### config.mk
export PLATFORM = ihp-sg13g2
export DESIGN_NAME = muldiv_unit_flat
export DESIGN_NICKNAME = d
export VERILOG_FILES = /design/src/rtl/muldiv_unit_if.sv /design/src/rtl/muldiv_unit.sv /design/src/flat_wrapper.sv
export SDC_FILE = /design/constraint.sdc
export NUM_CORES = 1
export LEC_CHECK = 0
export BUFFER_PORTS_ARGS = -buffer_cell sg13g2_buf_2
export CAP_MARGIN = 20
export CORE_ASPECT_RATIO = 0.7
export CORE_MARGIN = 35
export CORE_UTILIZATION = 40
export DETAILED_ROUTE_END_ITERATION = 10
export GPL_TIMING_DRIVEN = 0
export PLACE_DENSITY = 0.58
export RECOVER_POWER = 50
export SLEW_MARGIN = 0
export SYNTH_ARGS = -nofsm -noshare
export SYNTH_HDL_FRONTEND = slang
export SYNTH_SLANG_ARGS = --single-unit
export TNS_END_PERCENT = 50
### constraint.sdc
create_clock -name clock -period 3.7 [get_ports clock]
set_input_delay 0.37 -clock clock [delete_from_list [all_inputs] [get_ports clock]]
set_output_delay 0.37 -clock clock [all_outputs]
set_load 0.02 [all_outputs]
### src/rtl/muldiv_unit_if.sv
// Operand/result bus for the iterative multiply/divide unit.
// The master issues requests; the unit (slave) returns busy/done and the HI/LO result.
interface muldiv_unit_if #(
    parameter int WIDTH = 32
);
    // Handshake: start is sampled only while the unit is idle (busy low) and is
    // ignored otherwise. busy stays high from the accepting edge until the result
    // edge. done is a single-cycle pulse marking hi/lo (and div_by_zero) as freshly
    // written. A new start may be issued in the done cycle itself.
    logic             start;
    logic [1:0]       op;
    logic [WIDTH-1:0] operand_a;
    logic [WIDTH-1:0] operand_b;
    logic             busy;
    logic             done;
    logic             div_by_zero;
    logic [WIDTH-1:0] hi;
    logic [WIDTH-1:0] lo;
    logic [1:0]       state_dbg;

    modport master (
        output start, op, operand_a, operand_b,
        input  busy, done, div_by_zero, hi, lo, state_dbg
    );

    modport slave (
        input  start, op, operand_a, operand_b,
        output busy, done, div_by_zero, hi, lo, state_dbg
    );
endinterface

### src/rtl/muldiv_unit.sv
// MIPS-style mult/multu/div/divu unit: one shift-add or restoring-subtract step per clock.
// Optional MULDIV_EARLY_OUT_EN: multiplies stop iterating once the remaining multiplier bits are zero.
module muldiv_unit #(
    parameter int WIDTH = 32
) (
    input  logic               clock,
    input  logic               reset,
    muldiv_unit_if.slave       bus
);
    localparam int            CW   = $clog2(WIDTH);
    localparam logic [CW-1:0] LAST = CW'(WIDTH - 1);

    typedef enum logic [1:0] {
        S_IDLE = 2'd0,
        S_CALC = 2'd1,
        S_FIX  = 2'd2
    } state_t;

    state_t             r_state;
    state_t             w_state_next;
    logic [1:0]         r_op;
    logic               r_sign_a;
    logic               r_sign_b;
    logic [WIDTH-1:0]   r_a;
    logic [WIDTH-1:0]   r_b;
    logic [2*WIDTH-1:0] r_acc;
    logic [CW-1:0]      r_cnt;
    logic               r_done;
    logic               r_dbz;
    logic [WIDTH-1:0]   r_hi;
    logic [WIDTH-1:0]   r_lo;

    logic               w_sa_in;
    logic               w_sb_in;
    logic [WIDTH-1:0]   w_a_mag_in;
    logic [WIDTH-1:0]   w_b_mag_in;
    logic               w_is_div;
    logic [WIDTH:0]     w_mul_sum;
    logic [2*WIDTH-1:0] w_mul_next;
    logic [WIDTH:0]     w_div_trial;
    logic [2*WIDTH-1:0] w_div_next;
    logic               w_last;
    logic [2*WIDTH-1:0] w_prod_mag;
    logic [2*WIDTH-1:0] w_prod;
    logic [WIDTH-1:0]   w_quo;
    logic [WIDTH-1:0]   w_rem;
    logic [WIDTH-1:0]   w_a_orig;
    logic               w_dbz;

    // Signed ops iterate on magnitudes; signs are reapplied in FIX.
    assign w_sa_in    = bus.op[0] & bus.operand_a[WIDTH-1];
    assign w_sb_in    = bus.op[0] & bus.operand_b[WIDTH-1];
    assign w_a_mag_in = w_sa_in ? -bus.operand_a : bus.operand_a;
    assign w_b_mag_in = w_sb_in ? -bus.operand_b : bus.operand_b;
    assign w_is_div   = r_op[1];

    // Multiply: accumulate into the top half, shift the whole product right.
    assign w_mul_sum  = {1'b0, r_acc[2*WIDTH-1:WIDTH]} + (r_b[0] ? {1'b0, r_a} : '0);
    assign w_mul_next = {w_mul_sum, r_acc[WIDTH-1:1]};

    // Divide: top half is the partial remainder, bottom half shifts dividend out / quotient in.
    assign w_div_trial = r_acc[2*WIDTH-1:WIDTH-1] - {1'b0, r_b};
    assign w_div_next  = w_div_trial[WIDTH]
                       ? {r_acc[2*WIDTH-2:0], 1'b0}
                       : {w_div_trial[WIDTH-1:0], r_acc[WIDTH-2:0], 1'b1};

`ifdef MULDIV_EARLY_OUT_EN
    assign w_last     = (r_cnt == LAST) || (!w_is_div && (r_b[WIDTH-1:1] == '0));
    // After r_cnt+1 steps the product still sits (LAST - r_cnt) bits too high.
    assign w_prod_mag = r_acc >> (LAST - r_cnt);
`else
    assign w_last     = (r_cnt == LAST);
    assign w_prod_mag = r_acc;
`endif

    assign w_prod   = (r_sign_a ^ r_sign_b) ? -w_prod_mag : w_prod_mag;
    assign w_quo    = (r_sign_a ^ r_sign_b) ? -r_acc[WIDTH-1:0] : r_acc[WIDTH-1:0];
    assign w_rem    = r_sign_a ? -r_acc[2*WIDTH-1:WIDTH] : r_acc[2*WIDTH-1:WIDTH];
    assign w_a_orig = r_sign_a ? -r_a : r_a;
    assign w_dbz    = w_is_div && (r_b == '0);

    always_ff @(posedge clock or posedge reset) begin
        if (reset) begin
            r_state <= S_IDLE;
        end else begin
            r_state <= w_state_next;
        end
    end

    always_comb begin
        w_state_next = r_state;
        case (r_state)
            S_IDLE:  if (bus.start) w_state_next = S_CALC;
            S_CALC:  if (w_last)    w_state_next = S_FIX;
            S_FIX:   w_state_next = S_IDLE;
            default: w_state_next = S_IDLE;
        endcase
    end

    always_ff @(posedge clock or posedge reset) begin
        if (reset) begin
            r_op     <= '0;
            r_sign_a <= 1'b0;
            r_sign_b <= 1'b0;
            r_a      <= '0;
            r_b      <= '0;
            r_acc    <= '0;
            r_cnt    <= '0;
            r_done   <= 1'b0;
            r_dbz    <= 1'b0;
            r_hi     <= '0;
            r_lo     <= '0;
        end else begin
            r_done <= (r_state == S_FIX);
            case (r_state)
                S_IDLE: begin
                    if (bus.start) begin
                        r_op     <= bus.op;
                        r_sign_a <= w_sa_in;
                        r_sign_b <= w_sb_in;
                        r_a      <= w_a_mag_in;
                        r_b      <= w_b_mag_in;
                        r_acc    <= bus.op[1] ? {{WIDTH{1'b0}}, w_a_mag_in} : '0;
                        r_cnt    <= '0;
                        r_dbz    <= 1'b0;
                    end
                end
                S_CALC: begin
                    if (w_is_div) begin
                        r_acc <= w_div_next;
                    end else begin
                        r_acc <= w_mul_next;
                        r_b   <= r_b >> 1;
                    end
                    if (!w_last) r_cnt <= r_cnt + 1'b1;
                end
                S_FIX: begin
                    r_cnt <= '0;
                    r_dbz <= w_dbz;
                    if (!w_is_div) begin
                        r_hi <= w_prod[2*WIDTH-1:WIDTH];
                        r_lo <= w_prod[WIDTH-1:0];
                    end else if (w_dbz) begin
                        r_hi <= w_a_orig;
                        r_lo <= '1;
                    end else begin
                        r_hi <= w_rem;
                        r_lo <= w_quo;
                    end
                end
                default: ;
            endcase
        end
    end

    assign bus.busy        = (r_state == S_CALC) || (r_state == S_FIX);
    assign bus.done        = r_done;
    assign bus.div_by_zero = r_dbz;
    assign bus.hi          = r_hi;
    assign bus.lo          = r_lo;
    assign bus.state_dbg   = r_state;
endmodule
### src/flat_wrapper.sv
// flat-port wrapper written by rule: the top's interface ports become plain ports
module muldiv_unit_flat 
#(
    parameter int WIDTH = 32
)
  (clock, reset, bus_start, bus_op, bus_operand_a, bus_operand_b, bus_busy, bus_done, bus_div_by_zero, bus_hi, bus_lo, bus_state_dbg);
  muldiv_unit_if #(.WIDTH(WIDTH)) bus_i ();
  input  logic clock;
  input  logic reset;
  input wire logic [$bits(bus_i.start)-1:0] bus_start;
  input wire logic [$bits(bus_i.op)-1:0] bus_op;
  input wire logic [$bits(bus_i.operand_a)-1:0] bus_operand_a;
  input wire logic [$bits(bus_i.operand_b)-1:0] bus_operand_b;
  output wire logic [$bits(bus_i.busy)-1:0] bus_busy;
  output wire logic [$bits(bus_i.done)-1:0] bus_done;
  output wire logic [$bits(bus_i.div_by_zero)-1:0] bus_div_by_zero;
  output wire logic [$bits(bus_i.hi)-1:0] bus_hi;
  output wire logic [$bits(bus_i.lo)-1:0] bus_lo;
  output wire logic [$bits(bus_i.state_dbg)-1:0] bus_state_dbg;
  assign bus_i.start = bus_start;
  assign bus_i.op = bus_op;
  assign bus_i.operand_a = bus_operand_a;
  assign bus_i.operand_b = bus_operand_b;
  assign bus_busy = bus_i.busy;
  assign bus_done = bus_i.done;
  assign bus_div_by_zero = bus_i.div_by_zero;
  assign bus_hi = bus_i.hi;
  assign bus_lo = bus_i.lo;
  assign bus_state_dbg = bus_i.state_dbg;
  muldiv_unit #(.WIDTH(WIDTH)) u_core (.clock(clock), .reset(reset), .bus(bus_i));
endmodule
## Yosys cells after proc, flatten, opt, wreduce, memory -nomap -nowiden

Index checks and enable logic that the tools add are counted.

- Add/sub/neg operators: 9
- Multipliers: 0
- Divide/modulo/power cells: 0
- $lt $le $gt $ge: 0
- Eq/ne operators: 7
- Shift operators: 0
- Mux-type cells: 27
- Bitwise gates (word level): 3
- Reduce and logical (&&, ||, !) cells: 13

Operators with widths:

| cell | count |
|---|---|
| $mux 32 | 13 |
| $mux 64 | 4 |
| $neg 32->32 | 5 |
| $pmux 64 s2 | 1 |
| $neg 64->64 | 1 |
| $pmux 32 s2 | 1 |
| $add 32x33->33 | 1 |
| $sub 33x32->33 | 1 |
| $logic_not 32->1 | 1 |
| $pmux 5 s3 | 1 |
| $mux 5 | 2 |
| $reduce_and 2->1 | 4 |
| $ne 2x2->1 const B | 3 |
| $reduce_and 3->1 | 2 |
| $add 5x1->5 const B | 1 |
| $eq 5x5->1 const B | 1 |
| $mux 2 | 2 |
| $pmux 2 s2 | 1 |
| $reduce_bool 2->1 | 2 |
| $reduce_bool 3->1 | 1 |
| $and 1x1->1 | 2 |
| $eq 2x1->1 const B | 1 |
| $eq 2x2->1 const B | 1 |
| $logic_not 2->1 | 1 |
| 6 further kinds | 6 |

- Bits in registers: 205
- Bits in latches: 0
- Bits in writable memories: 0
- Memory bits (read-only): 0
- Bits of input ports: 69
- Output and inout bits: 69
- Word-level logic and storage cells: 71
- Memories kept: 0

## Logic depth before layout (Yosys ltp)

Gate-level depths: netlist of run 1.

- Depth in word-level cells: 5
- Mapped depth: 24
- Mapped depth without buffers: 16

## Least setup slack after synthesis of run 1

No wires, ideal clock.

- Path type: register to register
- Start point: reg u_core.r_a[2]
- End point: reg u_core.r_hi[30] (netlist: u_core.bus.hi[30])
- Library setup time: 126 ps
- Arrival time: 2,668 ps
- Required time: 3,574 ps
- Slack: 906 ps
- Stages on the path, launching flop included: 25
- Path buffers: 8
- Period minus slack after synthesis: 2,794 ps
- Cell sequence: dfrbpq_1 -> buf_2 -> or3_1 -> buf_2 -> nor4_1 -> and3_1 -> buf_2 -> nand3b_1 -> or2_1 -> buf_1 -> or3_1 -> buf_1 -> or3_1 -> buf_1 -> or2_1 -> nand2b_1 -> or3_1 -> buf_1 -> or3_1 -> buf_1 -> o21ai_1 -> xor2_1 -> a22oi_1 -> o21ai_1 -> o21ai_1

- Cells in the longest elaborated chain, start to end: 4

RTL lines:

| what | RTL line | text |
|---|---|---|
| start, declared | muldiv_unit.sv:24 | `logic [WIDTH-1:0] r_a;` |
| start signal, assigned | muldiv_unit.sv:121 | `r_a <= w_a_mag_in;` |
| $neg 32->32 | muldiv_unit.sv:79 | `assign w_a_orig = r_sign_a ? -r_a : r_a;` |
| $mux 32 | muldiv_unit.sv:79 |  |
| $mux 32 | muldiv_unit.sv:143 | `end else if (w_dbz) begin` |
| $mux 32 | muldiv_unit.sv:140 | `if (!w_is_div) begin` |
| end signal, assigned | muldiv_unit.sv:141 | `r_hi <= w_prod[2*WIDTH-1:WIDTH];` |
| end signal, assigned | muldiv_unit.sv:144 | `r_hi <= w_a_orig;` |
| end signal, assigned | muldiv_unit.sv:147 | `r_hi <= w_rem;` |
| end, declared | muldiv_unit.sv:30 | `logic [WIDTH-1:0] r_hi;` |

Every way passes these cells.
A chain may end at the register's enable or synchronous reset.

## Final worst setup path of run 1

- Start point: reg u_core.r_acc[1]
- End point: reg u_core.r_hi[31] (netlist: u_core.bus.hi[31])

- Cells in the longest elaborated chain, start to end: 3

RTL lines:

| what | RTL line | text |
|---|---|---|
| start, declared | muldiv_unit.sv:26 | `logic [2*WIDTH-1:0] r_acc;` |
| start signal, assigned | muldiv_unit.sv:123 | `r_acc <= bus.op[1] ? {{WIDTH{1'b0}}, w_a_mag_in} : '0;` |
| start signal, assigned | muldiv_unit.sv:130 | `r_acc <= w_div_next;` |
| start signal, assigned | muldiv_unit.sv:132 | `r_acc <= w_mul_next;` |
| $neg 64->64 | muldiv_unit.sv:76 | `assign w_prod = (r_sign_a ^ r_sign_b) ? -w_prod_mag : w_prod_mag;` |
| $mux 64 | muldiv_unit.sv:76 |  |
| $mux 32 | muldiv_unit.sv:140 |  |

Every way passes these cells.

==> impl_metrics.py, run 1 <==
metrics = {
    "status": {
        "outcome": "complete, but fails checks",
        "violations": "max-fanout violations",
    },
    "power_and_ir_drop": {
        "combPwrFrac": 0.589,
        "p_sw_w": 0.00686,
        "p_seq_frac": 0.282,
        "leakage_nw": 2740,
        "cellPowerDensity_mw_per_mm2": 440,
        "switching_share": 0.430,
        "power.internal_w": 0.00908,
        "power_w": 0.0159,
        "ir_drop_mv": 16.4,
        "clock_power_share": 0.129,
    },
    "drt": {
        "ant_nets": 0,
        "route.detailed.drc": 0,
        "wl_per_cell_um": 35.7,
        "drt_wl_total_um": 103000,
        "wl_metal2_um": 44100,
        "highest_layer": "Metal5",
        "route.metal3.wl_um": 53800,
        "drt-initial-drc-count": 1209,
        "avgViaCountPerCell": 6.47,
        "firstDrtPassIters": 5,
        "vias": 18662,
        "wl_metal4_um": 4310,
    },
    "finish": {
        "fillerInstances": 4956,
        "fin_area_mm2": 0.0362,
        "final_core_util": 0.465,
        "seqCellArea_mm2": 0.0100,
        "multi_input_area_mm2": 0.0188,
        "layout-drive-gt1-share": 0.0676,
        "nNetsFinal": 2953,
        "layout_commonest_cell": "buf_1",
        "mostFrequentLayoutCells": "529 x buf_1, 335 x o21ai_1, 298 x nand2_1, 223 x xnor2_1, 210 x nor2_1",
        "area_growth_pct": 13.2,
        "n_antenna_cell": 0,
    },
    "timing": {
        "skew_ns": 0.00930,
        "fmax_mhz": 283,
        "worst_slack_ns": 0.163,
        "drv_slew": 0,
        "hold_viol": 0,
        "setup_violations": 0,
        "tightest_slew_ns": 0.455,
        "period_needed_ns": 3.54,
        "max_slew_margin": 0.818,
        "min_period_over_period": 0.956,
        "fin_hold_ws_ns": 0.280,
        "drv_fanout": 1,
    },
    "floorplan": {
        "core_area_mm2": 0.0779,
        "start_util": 0.411,
        "fp.dieH_um": 307,
        "die-area_mm2": 0.125,
        "nWellTaps": 0,
        "io_pins": 138,
        "rows": 61,
        "die_x_um": 408,
    },
    "placed_design": {
        "pre_cts_ws_ns": -0.170,
        "gp_congestion": 0.501,
        "port_buffers": 131,
        "post_dp_cell_area_mm2": 0.0346,
        "hpwl_um": 86700,
    },
    "synthesis": {
        "yosys_warnings": 1,
        "synth_area_leaders": "dfrbpq_1 31%, xnor2_1 10%, o21ai_1 9.5%",
        "synth_area_mm2": 0.0320,
        "synth_nets": 2578,
        "postSynthCellCount": 2509,
        "yosysUniqueCellTypes": 37,
        "avgSynthCellArea_um2": 12.8,
        "synth-seq-cells": 204,
        "ys_seq_area_frac": 0.312,
        "synth.top_cell.area_share": 0.312,
        "synth_top_area_cell": "dfrbpq_1",
    },
    "setup_path": {
        "path_cells": "buf_8 > nor4_2 > buf_2 > and4_2 > nand4_1 > buf_4 > nor4_2 > nand4_1 > buf_2 > nor4_2 > nand3_1 > nand3b_1 > buf_2 > or3_1 > buf_4 > nor4_2 > nor2b_2 > buf_8 > buf_4 > a21oi_2 > xnor2_1 > o21ai_1 > mux2_1",
        "worst_setup_path_start_kind": "register",
        "path_class": "reg2reg",
        "critPathMaxStageDelay_ns": 0.20,
        "crit_buf_inv": 8,
        "end_kind": "register",
        "required_ns": 3.84,
        "cp_top_family": "simple AND/OR/NAND/NOR gates",
        "cp_common_cell": "nor4_2",
        "crit_path_top_delay_cell": "and4_2",
        "crit_fanout": 8,
        "arrival_ns": 3.68,
    },
    "clock_network": {
        "insertion_delay_ns": 0.27,
        "cts-root-buf": "buf_16",
        "clk_pin_slew_worst_paths_ns": 0.03,
        "cts_hold_buffers": 0,
        "cts_tree": "done",
        "htree_levels": 2,
        "clock-sinks": 204,
        "cts_buffers": 31,
        "cts_buffer_depth": 3,
    },
    "global_route": {
        "grt_pass1_vias": 18519,
        "antenna_found_initial": 0,
        "grt_usage": 0.104,
        "grt_max_degree": 11,
        "gr-total-overflow": 0,
        "grt_pass1_wl_um": 147000,
    },
    "worst_hold_path": {
        "hp-class": "reg2reg",
    },
    "flow_run": {
        "cap_violations": 0,
    },
}
==> per-stage QoR <==
| stage | TNS, ns | cells |
|---|---|---|
| floorplan | 0 | 2509 |
| global placement | 0 | 2640 |
| detailed placement | -2.17 | 2834 |
| CTS | 0 | 2872 |
| global route | -0.0394 | 2885 |
| finish | 0 | 2885 |
==> worst register-to-register path, delay by kind of cell (launching register included) <==
kind | cells | stage delay, ns
and+or+nand+nor | 11 | 1.83
buffers and inverters | 8 | 0.88
AOI/OAI and AO/OA | 2 | 0.26
DFF | 1 | 0.19
muxes | 1 | 0.14
xor gates and xnor gates | 1 | 0.11
==> cell type report <==
| class | count | share of cell area |
|---|---|---|
| Inverter | 140 | 0.0211 |
| Clock buffer | 33 | 0.0413 |
| Buffer | 314 | 0.0686 |
| Sequential cell | 204 | 0.276 |
| Clock inverter | 1 | 0.000301 |
| Multi-Input combinational cell | 1850 | 0.519 |
| Timing Repair Buffer | 343 | 0.0738 |
==> flip-flops by register name, summed over array words and instances (netlist names) <==
name and cells:
u_core.r_acc 64, u_core.bus.hi 32, u_core.bus.lo 32, u_core.r_a 32
u_core.r_b 32, u_core.r_cnt 5, u_core.bus.state_dbg 2, u_core.bus.div_by_zero 1
u_core.bus.done 1, u_core.r_op 1, u_core.r_sign_a 1, u_core.r_sign_b 1
==> power groups by stage <==
stage,registers (W),logic [W],clock network (W)
final,0.00450,0.00939,0.00205
after global routing,0.00454,0.0102,0.00212
after CTS,0.00450,0.00920,0.00204
after detailed placement,0.00452,0.00913,0
after global placement,0.00453,0.00850,0
after floorplan,0.00460,0.00624,0
==> synthesized netlist by cell type <==
cell / number
o21ai_1: 335
nand2_1: 298
buf_1: 265
xnor2_1: 223
nor2_1: 212
dfrbpq_1: 204
a21oi_1: 172
inv_1: 139
a22oi_1: 107
xor2_1: 66
nand3_1: 47
nor3_1: 47
mux2_1: 42
buf_2: 39
and2_1: 36
a221oi_1: 34
nand2b_1: 34
nor2b_1: 28
or2_1: 26
a21o_1: 25
nand4_1: 23
or3_1: 23
nor4_1: 20
nand3b_1: 13
a21oi_2: 9
nor4_2: 8
and3_1: 7
buf_8: 7
and4_1: 5
or4_1: 5
buf_4: 4
inv_2: 1
nand2_2: 1
nand2b_2: 1
nor2_2: 1
nor2b_2: 1
nor3_2: 1
==> per-layer routing <==
metal	track usage	vias to the layer above
Metal5	0.00152	-
Metal4	0.00407	42
Metal3	0.202	620
Metal2	0.207	8730
Metal1	-	9270
==> cells by family after synthesis <==
group | synth area share
compound gates | 0.209
xor+xnor | 0.131
buf+inv | 0.102
flops | 0.312
mux | 0.0238
simple gates | 0.221
==> final timing paths <==
| path | end | cells after the start | from | slack, ns |
|---|---|---|---|---|
| hold / removal | u_core.bus.hi[28] | 2 | u_core.bus.hi[28] | 0.28 |
| hold reg to reg | u_core.bus.hi[28] | 2 | u_core.bus.hi[28] | 0.28 |
| min in group asynchronous | u_core.r_b[7] | 3 | reset | 0.71 |
| max in group asynchronous | u_core.r_b[21] | 6 | reset | 2.12 |
| setup reg to reg | u_core.bus.hi[31] | 23 | u_core.r_acc[1] | 0.16 |
| setup / recovery | u_core.bus.hi[31] | 23 | u_core.r_acc[1] | 0.16 |
==> repair_timing <==
action / in CTS / in global routing
endpoints found under the setup margin: 27 / 60
gates resized for setup: 5 / 24
setup buffers: 4 / 14
pin swaps: 4 / 14
Power figures use the tool's default switching activity.
==> inputs of run 2 (changes only) <==
--- a/config.mk
+++ b/config.mk
@@ -12,7 +12,6 @@
 export CORE_UTILIZATION = 40
 export DETAILED_ROUTE_END_ITERATION = 10
 export GPL_TIMING_DRIVEN = 0
-export PLACE_DENSITY = 0.58
 export RECOVER_POWER = 50
 export SLEW_MARGIN = 0
 export SYNTH_ARGS = -nofsm -noshare
==> run 2 against run 1 <==
Against the previous run: the flow now finishes without violations; combinational power increased by 1%; die area unchanged; non-clock buffer count unchanged; clock power about the same; count of clock-buffer cells in the layout unchanged; cell count unchanged; utilization about the same; clock skew decreased by 0.00050 ns; sequential power about the same; global-route usage decreased by 0.15 points; setup slack got worse by 0.15 ns; first-iteration DRC count increased by 13%; critical endpoint is now u_core.bus.hi[19]; largest power group unchanged.
==> impl_metrics.py, run 2 (synthesis gave the netlist of run 1 again) <==
metrics = {
    "timing": {
        "hold_viol": 0,
        "tightest_slew_ns": 0.480,
        "fmax_mhz": 272,
        "period_needed_ns": 3.68,
        "drv_fanout": 0,
        "skew_ns": 0.00880,
        "setup_violations": 0,
        "drv_slew": 0,
        "min_period_over_period": 0.995,
        "max_slew_margin": 0.808,
        "setup-tns-final_ns": 0,
    },
    "drt": {
        "wl_per_cell_um": 35.2,
        "wl_metal2_um": 43600,
        "avgViaCountPerCell": 6.56,
        "drt-initial-drc-count": 1362,
        "vias": 18939,
        "route.metal3.wl_um": 51900,
        "firstDrtPassIters": 5,
        "ant_nets": 0,
        "highest_layer": "Metal5",
        "wl_metal4_um": 4810,
        "route.detailed.drc": 0,
        "drt_wl_total_um": 102000,
    },
    "finish": {
        "layout_commonest_cell": "buf_1",
        "nNetsFinal": 2953,
        "n_antenna_cell": 0,
        "fillerInstances": 4857,
        "mostFrequentLayoutCells": "528 x buf_1, 335 x o21ai_1, 298 x nand2_1, 223 x xnor2_1, 211 x nor2_1",
        "fin_area_mm2": 0.0362,
        "largest_reg_flops": 64,
        "layout-drive-gt1-share": 0.0666,
        "top_register": "u_core.r_acc",
        "seqCellArea_mm2": 0.00999,
        "area_growth_pct": 13.2,
        "multi_input_area_mm2": 0.0188,
    },
    "floorplan": {
        "io_pins": 138,
        "rows": 61,
        "nWellTaps": 0,
        "die-area_mm2": 0.125,
        "core_area_mm2": 0.0779,
        "start_util": 0.411,
        "die_x_um": 408,
        "fp.dieH_um": 307,
    },
    "global_route": {
        "gr-total-overflow": 0,
        "antenna_found_initial": 0,
        "grt_pass1_wl_um": 145000,
        "grt_usage": 0.102,
        "grt_max_degree": 9,
        "grt_pass1_vias": 18308,
    },
    "setup_path": {
        "end_kind": "register",
        "arrival_ns": 3.82,
        "path_class": "reg2reg",
        "crit_fanout": 8,
        "required_ns": 3.83,
        "worst_setup_path_start_kind": "register",
    },
    "clock_network": {
        "htree_levels": 2,
        "cts_buffers": 31,
        "cts_hold_buffers": 0,
        "insertion_delay_ns": 0.27,
        "clk_pin_slew_worst_paths_ns": 0.03,
        "clock-sinks": 204,
        "cts_buffer_depth": 3,
        "cts-root-buf": "buf_16",
        "cts_tree": "done",
    },
    "placed_design": {
        "hpwl_um": 85600,
        "gp_congestion": 0.527,
        "post_dp_cell_area_mm2": 0.0346,
        "port_buffers": 131,
    },
    "flow_run": {
        "cap_violations": 0,
    },
    "worst_hold_path": {
        "hp-class": "reg2reg",
    },
    "power_and_ir_drop": {
        "power_w": 0.0160,
        "ir_drop_mv": 21.0,
        "cellPowerDensity_mw_per_mm2": 443,
        "leakage_nw": 2760,
    },
    "status": {
        "outcome": "finished clean",
    },
}
==> run 2: changes by cell type in the layout (fill, tap and decap cells not counted) <==
| cell | change |
|---|---|
| nor3_1 | +1 |
| nor3_2 | -1 |
| buf_1 | -1 |
| buf_2 | -1 |
| dfrbpq_2 | -2 |
| nor2_1 | +1 |
| buf_4 | +2 |
| nor2_2 | -1 |
| dfrbpq_1 | +2 |
==> run 2: layer usage <==
layer / vias up / track usage
Metal1: 9270 / -
Metal2: 8869 / 0.209
Metal5: - / 0.00358
Metal4: 48 / 0.00337
Metal3: 752 / 0.193
==> run 2: metrics by stage <==
step	util	cells	hold WS (ns)	worst slack, ns
after global routing	0.465	2885	0.250	-0.0326
after CTS	0.464	2871	0.252	-0.00689
after detailed placement	0.444	2834	0.276	-0.178
final	0.465	2885	0.279	0.0172
after floorplan	-	2509	0.270	0.906
after global placement	0.426	2640	0.273	0.226
==> run 2: final timing paths <==
path / start / endpoint / slack, ns / depth (start not counted)
worst max register to register: u_core.r_acc[1] / u_core.bus.hi[19] / 0.02 / 24
worst min-delay path: u_core.bus.hi[26] / u_core.bus.hi[26] / 0.28 / 2
max in group asynchronous: reset / u_core.r_a[28] / 2.02 / 7
min in group asynchronous: reset / u_core.r_b[6] / 0.67 / 3
worst max-delay path: u_core.r_acc[1] / u_core.bus.hi[19] / 0.02 / 24
worst min register to register: u_core.bus.hi[26] / u_core.bus.hi[26] / 0.28 / 2
==> run 2: layout make-up <==
cell class                 count  area share
buffer                       315      0.0694
clock buffer                  33      0.0413
clock inverter                 1    0.000301
inverter                     140      0.0211
multi-input combinational   1850       0.518
sequential                   204       0.276
timing repair buffer         342      0.0734
==> run 2: power by group <==
part / total [W] / switching (W) / internal (W)
clock network: 0.00206 / 0.000755 / 0.00130
registers: 0.00449 / 0.000195 / 0.00430
logic: 0.00948 / 0.00598 / 0.00350
total: 0.0160 / 0.00693 / 0.00910
==> run 2: repair_timing <==
item	4_1_cts	5_1_grt
pin swaps	4	11
setup endpoints to repair	28	56
gates resized for setup	4	20
setup buffers	3	14
==> run 2: worst max-delay path, cell delays in order (launching register included) <==
cell      delay [ns]
dfrbpq_1        0.18
buf_8           0.09
nor4_2          0.13
buf_2           0.13
and4_1          0.19
buf_8           0.08
nand4_1         0.13
buf_4           0.13
nor4_2          0.17
nand4_1         0.14
buf_2           0.12
nor4_2          0.17
nand3_1         0.20
nand3b_1        0.16
buf_2           0.12
or3_1           0.15
buf_4           0.09
nor4_2          0.16
nor2b_2         0.21
buf_8           0.11
buf_4           0.14
a21oi_2         0.07
xor2_1          0.10
o21ai_1         0.27
o21ai_1         0.10
==> inputs of run 3 (changes only) <==
--- a/config.mk
+++ b/config.mk
@@ -6,9 +6,7 @@
 export NUM_CORES = 1
 export LEC_CHECK = 0
 export BUFFER_PORTS_ARGS = -buffer_cell sg13g2_buf_2
-export CAP_MARGIN = 20
 export CORE_ASPECT_RATIO = 0.7
-export CORE_MARGIN = 35
 export CORE_UTILIZATION = 40
 export DETAILED_ROUTE_END_ITERATION = 10
 export GPL_TIMING_DRIVEN = 0
==> constraint.sdc (replaced) <==
create_clock -name clock -period 3.9 [get_ports clock]
set_input_delay 0.39 -clock clock [delete_from_list [all_inputs] [get_ports clock]]
set_output_delay 0.39 -clock clock [all_outputs]
set_load 0.02 [all_outputs]
==> run 3 against run 2 <==
Against the previous run: sequential cell count is the same; sequential power down 4.9%; clock power is 5% lower; critical path type unchanged; critical endpoint is now u_core.r_acc[35]; largest cell class unchanged; clock skew shrank 0.0018 ns; cell count decreased by 0.42%.
==> impl_metrics.py, run 3 (synthesis gave the netlist of run 1 again) <==
metrics = {
    "power_and_ir_drop": {
        "cellPowerDensity_mw_per_mm2": 419,
        "power_w": 0.0151,
        "ir_drop_mv": 12.7,
        "leakage_nw": 2850,
    },
    "clock_network": {
        "cts_buffers": 31,
        "cts_hold_buffers": 0,
        "insertion_delay_ns": 0.26,
        "clock-sinks": 204,
        "htree_levels": 2,
        "clk_pin_slew_worst_paths_ns": 0.03,
        "cts_tree": "done",
        "cts-root-buf": "buf_16",
        "cts_buffer_depth": 3,
    },
    "setup_path": {
        "critPathMaxStageDelay_ns": 0.35,
        "ff2ff_path_depth": 17,
        "crit_fanout": 8,
        "worst_setup_path_start_kind": "register",
        "required_ns": 4.03,
        "crit_path_top_delay_cell": "buf_1",
        "r2r_start": "u_core.r_b[0]",
        "cp_common_cell": "buf_1",
        "path_cells": "buf_2 > buf_2 > buf_1 > buf_1 > buf_1 > buf_1 > buf_1 > buf_1 > buf_1 > buf_1 > buf_1 > buf_1 > buf_1 > a22oi_1 > xnor2_1 > a22oi_1 > o21ai_1",
        "reg2reg_slack_ns": 0.13,
        "end_kind": "register",
        "arrival_ns": 3.90,
        "r2r_end": "u_core.r_acc[35]",
        "path_class": "reg2reg",
    },
    "placed_design": {
        "pre_cts_ws_ns": 0.116,
        "post_dp_cell_area_mm2": 0.0346,
        "gp_congestion": 0.526,
        "place_inst": 2834,
        "hpwl_um": 82800,
        "port_buffers": 131,
    },
    "floorplan": {
        "rows": 62,
        "nWellTaps": 0,
        "fp.dieH_um": 272,
        "core_area_mm2": 0.0791,
        "io_pins": 138,
        "die_x_um": 373,
        "die-area_mm2": 0.101,
        "start_util": 0.405,
    },
    "timing": {
        "setup-tns-final_ns": 0,
        "max_slew_margin": 0.797,
        "worst_slack_ns": 0.129,
        "drv_fanout": 0,
        "hold_viol": 0,
        "tightest_slew_ns": 0.509,
        "fmax_mhz": 265,
        "min_period_over_period": 0.967,
        "skew_ns": 0.00704,
        "rsz0062_at_grt": "true",
        "setup_violations": 0,
        "period_needed_ns": 3.77,
        "drv_slew": 0,
    },
    "finish": {
        "layout-drive-gt1-share": 0.0613,
        "layout.cells.non_filler": 2873,
        "layout_commonest_cell": "buf_1",
        "mostFrequentLayoutCells": "528 x buf_1, 335 x o21ai_1, 298 x nand2_1, 223 x xnor2_1, 211 x nor2_1",
        "nNetsFinal": 2941,
        "top_register": "u_core.r_acc",
        "fillerInstances": 4931,
        "fin_area_mm2": 0.0360,
        "n_antenna_cell": 0,
        "area_growth_pct": 12.6,
        "largest_reg_flops": 64,
    },
    "worst_hold_path": {
        "holdPathEnd": "u_core.bus.hi[24]",
        "hp-start": "u_core.bus.hi[24]",
        "hp-class": "reg2reg",
        "holdPathStages": 2,
    },
    "global_route": {
        "antenna_found_initial": 0,
        "grt_usage": 0.124,
        "grt_pass1_wl_um": 143000,
        "grt_max_degree": 9,
        "grt_pass1_vias": 18450,
        "gr-total-overflow": 0,
    },
    "drt": {
        "drt-initial-drc-count": 1441,
        "ant_nets": 0,
        "drt_wl_total_um": 99000,
        "route.detailed.drc": 0,
        "vias": 19031,
        "avgViaCountPerCell": 6.62,
        "firstDrtPassIters": 5,
        "wl_per_cell_um": 34.5,
    },
    "status": {
        "outcome": "finished clean",
    },
    "flow_run": {
        "cap_violations": 0,
    },
}
[run 3: cell count changes in the layout (fill, tap and decap cells not counted), sizes merged]
cell  delta
buf     -12
[run 3: what timing repair did]
action                     4_1_cts  5_1_grt
setup buffers                    0        5
gates resized for setup          0        6
setup endpoints to repair        0       38
[run 3: area by class of cell]
type	count	area (um^2)	area share
flip-flops and latches	204	9990	0.277
clock buffers	33	1500	0.0415
plain buffers	315	2500	0.0694
clock inverters	1	10.9	0.000302
multi-input cells	1850	18800	0.520
inverters	140	764	0.0212
repair buffers	330	2520	0.0698
[run 3: critical path, delay by kind of cell (launching register included)]
| family | cells | cell delay (ns) |
|---|---|---|
| AOI/OAI and AO/OA | 3 | 0.33 |
| xor gates and xnor gates | 1 | 0.12 |
| buffers and inverters | 13 | 3.01 |
| DFF | 1 | 0.17 |
[run 3: worst max path at each step]
| stage | from | endpoint | cells after the start |
|---|---|---|---|
| after floorplan | u_core.r_a[2] | u_core.bus.hi[30] | 24 |
| after global placement | u_core.r_acc[0] | u_core.bus.hi[19] | 20 |
| after detailed placement | u_core.r_acc[0] | u_core.bus.hi[19] | 21 |
| after CTS | u_core.r_acc[44] | u_core.r_acc[38] | 23 |
| after global routing | u_core.r_acc[44] | u_core.r_acc[38] | 23 |
| final | u_core.r_b[0] | u_core.r_acc[35] | 17 |
[run 3: metrics by stage]
step / util / hold WS, ns
floorplan: - / 0.270
global placement: 0.420 / 0.272
detailed placement: 0.437 / 0.275
CTS: 0.457 / 0.283
global route: 0.456 / 0.297
finish: 0.456 / 0.280
[run 3: power by group]
part / internal [W] / switching [W]
logic: 0.00327 / 0.00562
clock network: 0.00123 / 0.000715
registers: 0.00408 / 0.000194
[run 3: per-layer routing]
metal | up-vias | wire (um) | share of wire | GRT usage
Metal1 | 9250 | - | - | -
Metal2 | 8880 | 42600 | 0.43 | 0.253
Metal3 | 842 | 49800 | 0.50 | 0.231
Metal5 | - | 1850 | 0.019 | 0.00752
Metal4 | 59 | 4710 | 0.048 | 0.00632
